[config.mk]
export PLATFORM = ihp-sg13g2
export DESIGN_NAME = synapse_current
export DESIGN_NICKNAME = d
export VERILOG_FILES = /design/src/rtl/synapse_current.sv
export SDC_FILE = /design/constraint.sdc
export NUM_CORES = 1
export LEC_CHECK = 0
export BUFFER_PORTS_ARGS = -buffer_cell sg13g2_buf_2
export CAP_MARGIN = 40
export CORE_ASPECT_RATIO = 1.25
export CORE_UTILIZATION = 56
export CTS_CLUSTER_DIAMETER = 60
export DETAILED_ROUTE_END_ITERATION = 10
export MAX_ROUTING_LAYER = Metal4
export PLACE_DENSITY = 0.79
export SYNTH_ARGS = -nofsm -noshare
export SYNTH_HDL_FRONTEND = slang
export SYNTH_SLANG_ARGS = --single-unit
[constraint.sdc]
create_clock -name clk -period 2.81 [get_ports clk]
set_input_delay 0.562 -clock clk [delete_from_list [all_inputs] [get_ports clk]]
set_output_delay 0.562 -clock clk [all_outputs]
set_load 0.03 [all_outputs]
[src/rtl/synapse_current.sv]
`default_nettype none
// ============================================================================
//  Module      : synapse_current
//  Description : Single-synapse current generator feeding the dendrite adder.
//                Each spike addressed to this synapse adds the programmed
//                weight to an unsigned current. Between spikes the current
//                decays by current>>DECAY_SHIFT every DECAY_PERIOD cycles,
//                with a minimum step of 1 so that it always reaches zero.
//  Optional    : SYNAPSE_STD_EN enables short-term depression through an
//                efficacy register that scales the weight.
//  Ports       : clk            - clock, rising edge
//                reset          - synchronous, active-low reset
//                spike_valid    - spike event present this cycle
//                spike_addr     - target address of the spike event
//                cfg_valid      - config write request
//                cfg_ready      - config write accepted when valid & ready
//                cfg_weight     - unsigned weight to program
//                cfg_enable     - synapse enable to program
//                output_current - registered synaptic current to dendrite
//                active         - output_current != 0
//                sat_flag       - sticky addition-saturation flag
//  Revision    : 1.0 - initial release
// ============================================================================
module synapse_current #(
  parameter int WIDTH        = 16,
  parameter int ADDR_WIDTH   = 6,
  parameter int MY_ADDR      = 0,
  parameter int DECAY_SHIFT  = 3,
  parameter int DECAY_PERIOD = 4
) (
  input  logic                  clk,
  input  logic                  reset,
  input  logic                  spike_valid,
  input  logic [ADDR_WIDTH-1:0] spike_addr,
  input  logic                  cfg_valid,
  output logic                  cfg_ready,
  input  logic [WIDTH-1:0]      cfg_weight,
  input  logic                  cfg_enable,
  output logic [WIDTH-1:0]      output_current,
  output logic                  active,
  output logic                  sat_flag
);

  localparam int                CNT_W    = (DECAY_PERIOD > 1) ? $clog2(DECAY_PERIOD) : 1;
  localparam logic [CNT_W-1:0]  CNT_LAST = CNT_W'(DECAY_PERIOD - 1);
  localparam logic [WIDTH-1:0]  ALL_ONES = '1;

  typedef enum logic [1:0] {
    ST_IDLE  = 2'd0,
    ST_DECAY = 2'd1,
    ST_CFG   = 2'd2
  } state_e;

  state_e             state_q, state_d;
  logic [WIDTH-1:0]   current_q, current_d;
  logic [WIDTH-1:0]   weight_q, weight_d;
  logic               enable_q, enable_d;
  logic               sat_q, sat_d;
  logic               cfg_ready_q, cfg_ready_d;
  logic [CNT_W-1:0]   cnt_q, cnt_d;

  logic               cfg_accept;
  logic               spike_hit;
  logic               counting;
  logic               tick;
  logic [WIDTH-1:0]   decay_step;
  logic [WIDTH-1:0]   c1;
  logic [WIDTH:0]     sum;
  logic [WIDTH-1:0]   eff_weight;

`ifdef SYNAPSE_STD_EN
  logic [WIDTH-1:0]   efficacy_q, efficacy_d;
  logic [CNT_W-1:0]   rec_cnt_q, rec_cnt_d;
  logic [2*WIDTH-1:0] product;
  logic               rec_tick;

  // Efficacy recovers on its own free-running counter so it also heals in IDLE.
  always_comb begin
    product    = {{WIDTH{1'b0}}, weight_q} * {{WIDTH{1'b0}}, efficacy_q};
    eff_weight = product[2*WIDTH-1:WIDTH];
    rec_tick   = (rec_cnt_q == CNT_LAST);
    rec_cnt_d  = rec_tick ? '0 : rec_cnt_q + CNT_W'(1);
    efficacy_d = efficacy_q;
    if (spike_hit) begin
      efficacy_d = efficacy_q - (efficacy_q >> 2);
    end
    if (rec_tick && (efficacy_d != ALL_ONES)) begin
      efficacy_d = efficacy_d + WIDTH'(1);
    end
    if (cfg_accept) begin
      efficacy_d = ALL_ONES;
    end
  end

  always_ff @(posedge clk) begin
    if (!reset) begin
      efficacy_q <= ALL_ONES;
      rec_cnt_q  <= '0;
    end else begin
      efficacy_q <= efficacy_d;
      rec_cnt_q  <= rec_cnt_d;
    end
  end
`else
  assign eff_weight = weight_q;
`endif

  always_comb begin
    cfg_accept = cfg_valid & cfg_ready_q;
    spike_hit  = spike_valid & (spike_addr == ADDR_WIDTH'(MY_ADDR)) & enable_q;

    // Counter only runs while a nonzero current is present; IDLE holds it at 0
    // so a fresh spike always starts a full period before the first decay.
    counting = (state_q != ST_IDLE) && (current_q != '0);
    tick     = counting && (cnt_q == CNT_LAST);
    cnt_d    = counting ? (tick ? '0 : cnt_q + CNT_W'(1)) : '0;

    decay_step = current_q >> DECAY_SHIFT;
    if ((decay_step == '0) && (current_q != '0)) begin
      decay_step = WIDTH'(1);
    end

    // Decay first, then add, through a single adder with carry detection.
    c1        = tick ? (current_q - decay_step) : current_q;
    sum       = {1'b0, c1} + (spike_hit ? {1'b0, eff_weight} : {(WIDTH+1){1'b0}});
    current_d = sum[WIDTH] ? ALL_ONES : sum[WIDTH-1:0];

    // A spike in the write cycle already used the old weight above.
    weight_d = cfg_accept ? cfg_weight : weight_q;
    enable_d = cfg_accept ? cfg_enable : enable_q;

    sat_d = sat_q;
    if (cfg_accept) begin
      sat_d = 1'b0;
    end
    if (sum[WIDTH]) begin
      sat_d = 1'b1;
    end

    if (cfg_accept) begin
      state_d = ST_CFG;
    end else if (current_d != '0) begin
      state_d = ST_DECAY;
    end else begin
      state_d = ST_IDLE;
    end

    cfg_ready_d = !cfg_accept;
  end

  always_ff @(posedge clk) begin
    if (!reset) begin
      state_q     <= ST_IDLE;
      current_q   <= '0;
      weight_q    <= '0;
      enable_q    <= 1'b0;
      sat_q       <= 1'b0;
      cfg_ready_q <= 1'b0;
      cnt_q       <= '0;
    end else begin
      state_q     <= state_d;
      current_q   <= current_d;
      weight_q    <= weight_d;
      enable_q    <= enable_d;
      sat_q       <= sat_d;
      cfg_ready_q <= cfg_ready_d;
      cnt_q       <= cnt_d;
    end
  end

  assign output_current = current_q;
  assign active         = (current_q != '0);
  assign sat_flag       = sat_q;
  assign cfg_ready      = cfg_ready_q;

endmodule
`default_nettype wire
==> impl_metrics.env <==
export IMPL_synth_cell_area_um2=7810
export IMPL_worstSetupEndpointType="register"
export IMPL_finClkSkew_ps=7.97
export IMPL_ir_drop_mv=4.85
export IMPL_cts_buffers_inserted=9
export IMPL_finalSetupViolations=18
export IMPL_synth_sequential_area_ratio_pct=24.5
export IMPL_viasPerCell=6.35
export IMPL_layout_core_utilization_pct=75.4
export IMPL_post_route_drc_count=0
export IMPL_core_area_um2=13500
export IMPL_final_global_route_overflow_total=0
export IMPL_rsz0062_at_grt="true"
export IMPL_final_hold_violation_count=0
export IMPL_reg2reg_depth=26
export IMPL_ys_warn_count=1
export IMPL_stdcell_count=917
export IMPL_arrival_ps=3480
export IMPL_largest_fanout_on_the_critical_path=5
export IMPL_detail_route_first_pass_iterations=4
export IMPL_number_of_max_fanout_violations_in_the_final_report=0
export IMPL_failing_checks="negative setup slack"
export IMPL_p_total_mw=1.19
export IMPL_worst_slew_pin_slew_ps=286
export IMPL_layout_cell_area_non_filler_um2=10200
export IMPL_taps=0
export IMPL_floorplan_die_area_um2=23500
export IMPL_power_switching_fraction_pct=18.7
export IMPL_aggregate_global_route_resource_usage_pct=15.9
export IMPL_placement_rows=34
export IMPL_number_of_antenna_violations_at_the_first_check_in_global_routing=0
export IMPL_timing_final_crit_period_ps=3370
export IMPL_floorplan_die_width_um=141
export IMPL_cts_root_to_sink_buffers=2
export IMPL_insertion_delay_ps=230
export IMPL_grt_pass1_wl_mm=32.1
export IMPL_final_critical_path_setup_slack_ps=-559
export IMPL_totalNegativeSetupSlack_ps=-8600
export IMPL_cts_root_buf="buf_4"
export IMPL_dpl_hpwl_mm=15.8
export IMPL_power_switching_uw=223
export IMPL_start_kind="register"
export IMPL_tritoncts="done"
export IMPL_grt_max_degree=9
export IMPL_worst_hold_path_type="reg -> reg"
export IMPL_io_pin_count=46
export IMPL_fp_dieH_um=167
export IMPL_leakagePower_nw=272
export IMPL_clkPwrFrac_pct=23.3
export IMPL_layout_worst_path_cycle_share_pct=120
export IMPL_pre_cts_ws_ps=-443
export IMPL_maxCapViolations=0
export IMPL_port_buffers=45
export IMPL_clock_fmax_mhz=297
export IMPL_number_of_distinct_library_cell_variants_in_the_gate_level_netlist_after_synthesis=35
export IMPL_dpl_cell_count=856
export IMPL_crit_type="reg -> reg"
export IMPL_hold_buffer_count_at_cts=0
export IMPL_first_global_vias=5319
export IMPL_htree_num_levels=3
export IMPL_routed_wl_mm=20.8
export IMPL_power_density_over_the_cells_nw_per_um2=117
export IMPL_cts_clk_slew_worst_paths_ps=50
export IMPL_clock_sinks=39
export IMPL_detailedRoute_firstIterationViolations=452
export IMPL_status="finished with violations"
export IMPL_antenna_diode_count=0
export IMPL_maxSlewViolCount=0
export IMPL_ant_nets=0
export IMPL_timing_hold_worst_path_depth=2
export IMPL_total_number_of_vias=5823
export IMPL_floorplan_initialDensity_pct=57.8
export IMPL_ys_seq_elements=39
export IMPL_seq_power_share_pct=65.5
export IMPL_synth_cells=627
export IMPL_fraction_of_layout_instances_using_a_drive_strength_above_1_pct=14.7
export IMPL_p_comb_share_pct=11.1
export IMPL_instance_area_at_placement_um2=9570
export IMPL_place_congestion=0.677
export IMPL_area_growth_syn_to_layout_pct=30.4
export IMPL_worst_ep_required_time_ps=2920
export IMPL_slew_headroom_pct=88.6
export IMPL_wire_per_inst_um=22.6
export IMPL_worst_hold_slack_ps=312
export IMPL_synth_avg_cell_area_um2=12.5
export IMPL_cell_internal_pwr_uw=968
export IMPL_layout_nets=939
-- registers in the layout (all words and copies together) (netlist names) --
register / cells
output_current: 16
cnt_q: 2
enable_q: 1
state_q: 2
eff_weight: 16
sat_flag: 1
cfg_ready: 1
-- synthesized netlist by cell type (all sizes together) --
master / count / area share (%)
nor3: 22 / 2.6
nand2: 55 / 5.2
tiehi: 1 / 0.093
or4: 7 / 1.3
nand3: 35 / 4.1
nand3b: 8 / 1.3
nor2: 48 / 4.5
nand4: 17 / 2.4
and3: 9 / 1.5
and2: 17 / 2.0
a21oi: 54 / 7.0
or2: 11 / 1.3
nand2b: 17 / 2.0
xor2: 9 / 1.7
nor4: 9 / 1.8
a22oi: 26 / 3.6
buf: 54 / 7.0
a221oi: 21 / 3.9
inv: 43 / 3.0
dfrbpq: 39 / 24
xnor2: 29 / 5.4
nor2b: 14 / 1.6
mux2: 13 / 3.0
or3: 8 / 1.3
and4: 8 / 1.5
o21ai: 45 / 5.2
a21o: 8 / 1.3
-- cells by family (layout without fill, tap and decap cells) --
kind of cell              count (synthesis)  in the layout  share of synthesized area, %
AOI/OAI and AO/OA                       154            154                          21.1
xor gates and xnor gates                 38             38                          7.06
buffers and inverters                    97            349                          10.1
DFF                                      39             39                          24.5
muxes                                    13             13                          3.02
other                                     1             39                        0.0929
and+or+nand+nor                         285            285                          34.3
-- layout make-up --
class | count | area, µm²
tie cells | 39 | 283
flip-flops and latches | 39 | 1920
clock buffers | 15 | 174
inverters | 43 | 240
multi-input cells | 490 | 5180
fillers | 619 | 3320
clock inverters | 1 | 5.44
repair buffers | 290 | 2390
-- worst max-delay path, cell delays in order (launching register included) --
cell	delay, ps
dfrbpq_2	200
nor4_2	190
buf_2	140
buf_1	70
and4_1	170
inv_4	40
nand2_1	90
buf_2	110
a21oi_1	40
nor2b_2	120
xnor2_1	160
buf_1	120
a221oi_1	190
nand2_1	100
a221oi_1	170
buf_2	120
o21ai_1	100
buf_1	90
a221oi_1	180
o21ai_1	100
buf_2	120
buf_1	100
a221oi_1	190
a22oi_1	130
nand4_1	80
a21oi_1	40
a21oi_1	70
-- placed cells by master (no fill, tap or decap), types with 9 or more instances in the layout --
| cell type | synthesis | routed |
|---|---|---|
| buf_1 | 39 | 212 |
| buf_2 | 1 | 72 |
| nand2_1 | 52 | 52 |
| o21ai_1 | 45 | 45 |
| nor2_1 | 47 | 44 |
| inv_1 | 42 | 43 |
| tiehi | 1 | 39 |
| a21oi_1 | 43 | 35 |
| nand3_1 | 35 | 35 |
| dfrbpq_1 | 39 | 32 |
| xnor2_1 | 29 | 29 |
| a22oi_1 | 26 | 26 |
| a221oi_1 | 21 | 21 |
| nor3_1 | 22 | 21 |
| a21oi_2 | 11 | 19 |
| nand2b_1 | 17 | 17 |
| nand4_1 | 17 | 17 |
| and2_1 | 17 | 16 |
| buf_4 | 8 | 14 |
| nor2b_1 | 14 | 13 |
| mux2_1 | 13 | 12 |
| or2_1 | 11 | 11 |
| and3_1 | 9 | 9 |
| xor2_1 | 9 | 9 |
-- power groups by stage --
stage,clock network (mW),logic (mW),registers [mW]
2_1_floorplan,0,0.0795,0.786
3_3_place_gp,0,0.119,0.789
3_5_place_dp,0,0.123,0.789
4_1_cts,0.281,0.128,0.780
5_1_grt,0.303,0.146,0.781
6_report,0.278,0.133,0.780
-- worst paths after layout --
check,start,to,slack [ps]
max,output_current[7]$_SDFF_PN0_,state_q[0]$_SDFF_PP0_,-560
min,sat_flag$_SDFFE_PN0P_,sat_flag$_SDFFE_PN0P_,310
max reg2reg,output_current[7]$_SDFF_PN0_,state_q[0]$_SDFF_PP0_,-560
min reg2reg,sat_flag$_SDFFE_PN0P_,sat_flag$_SDFFE_PN0P_,310
-- what timing repair did --
action | CTS | global route
endpoints found under the setup margin | 18 | 18
setup buffers | 19 | 27
resized for setup | 16 | 13
pin swaps | 19 | 41
-- layer usage --
layer	vias up	GRT usage (%)	wire (µm)
Metal1	2770	-	-
Metal2	2577	31.3	10300
Metal3	476	15.2	7990
Metal4	0	1.30	2520
Metal5	-	-	0
(Power assumes the default switching activity.)
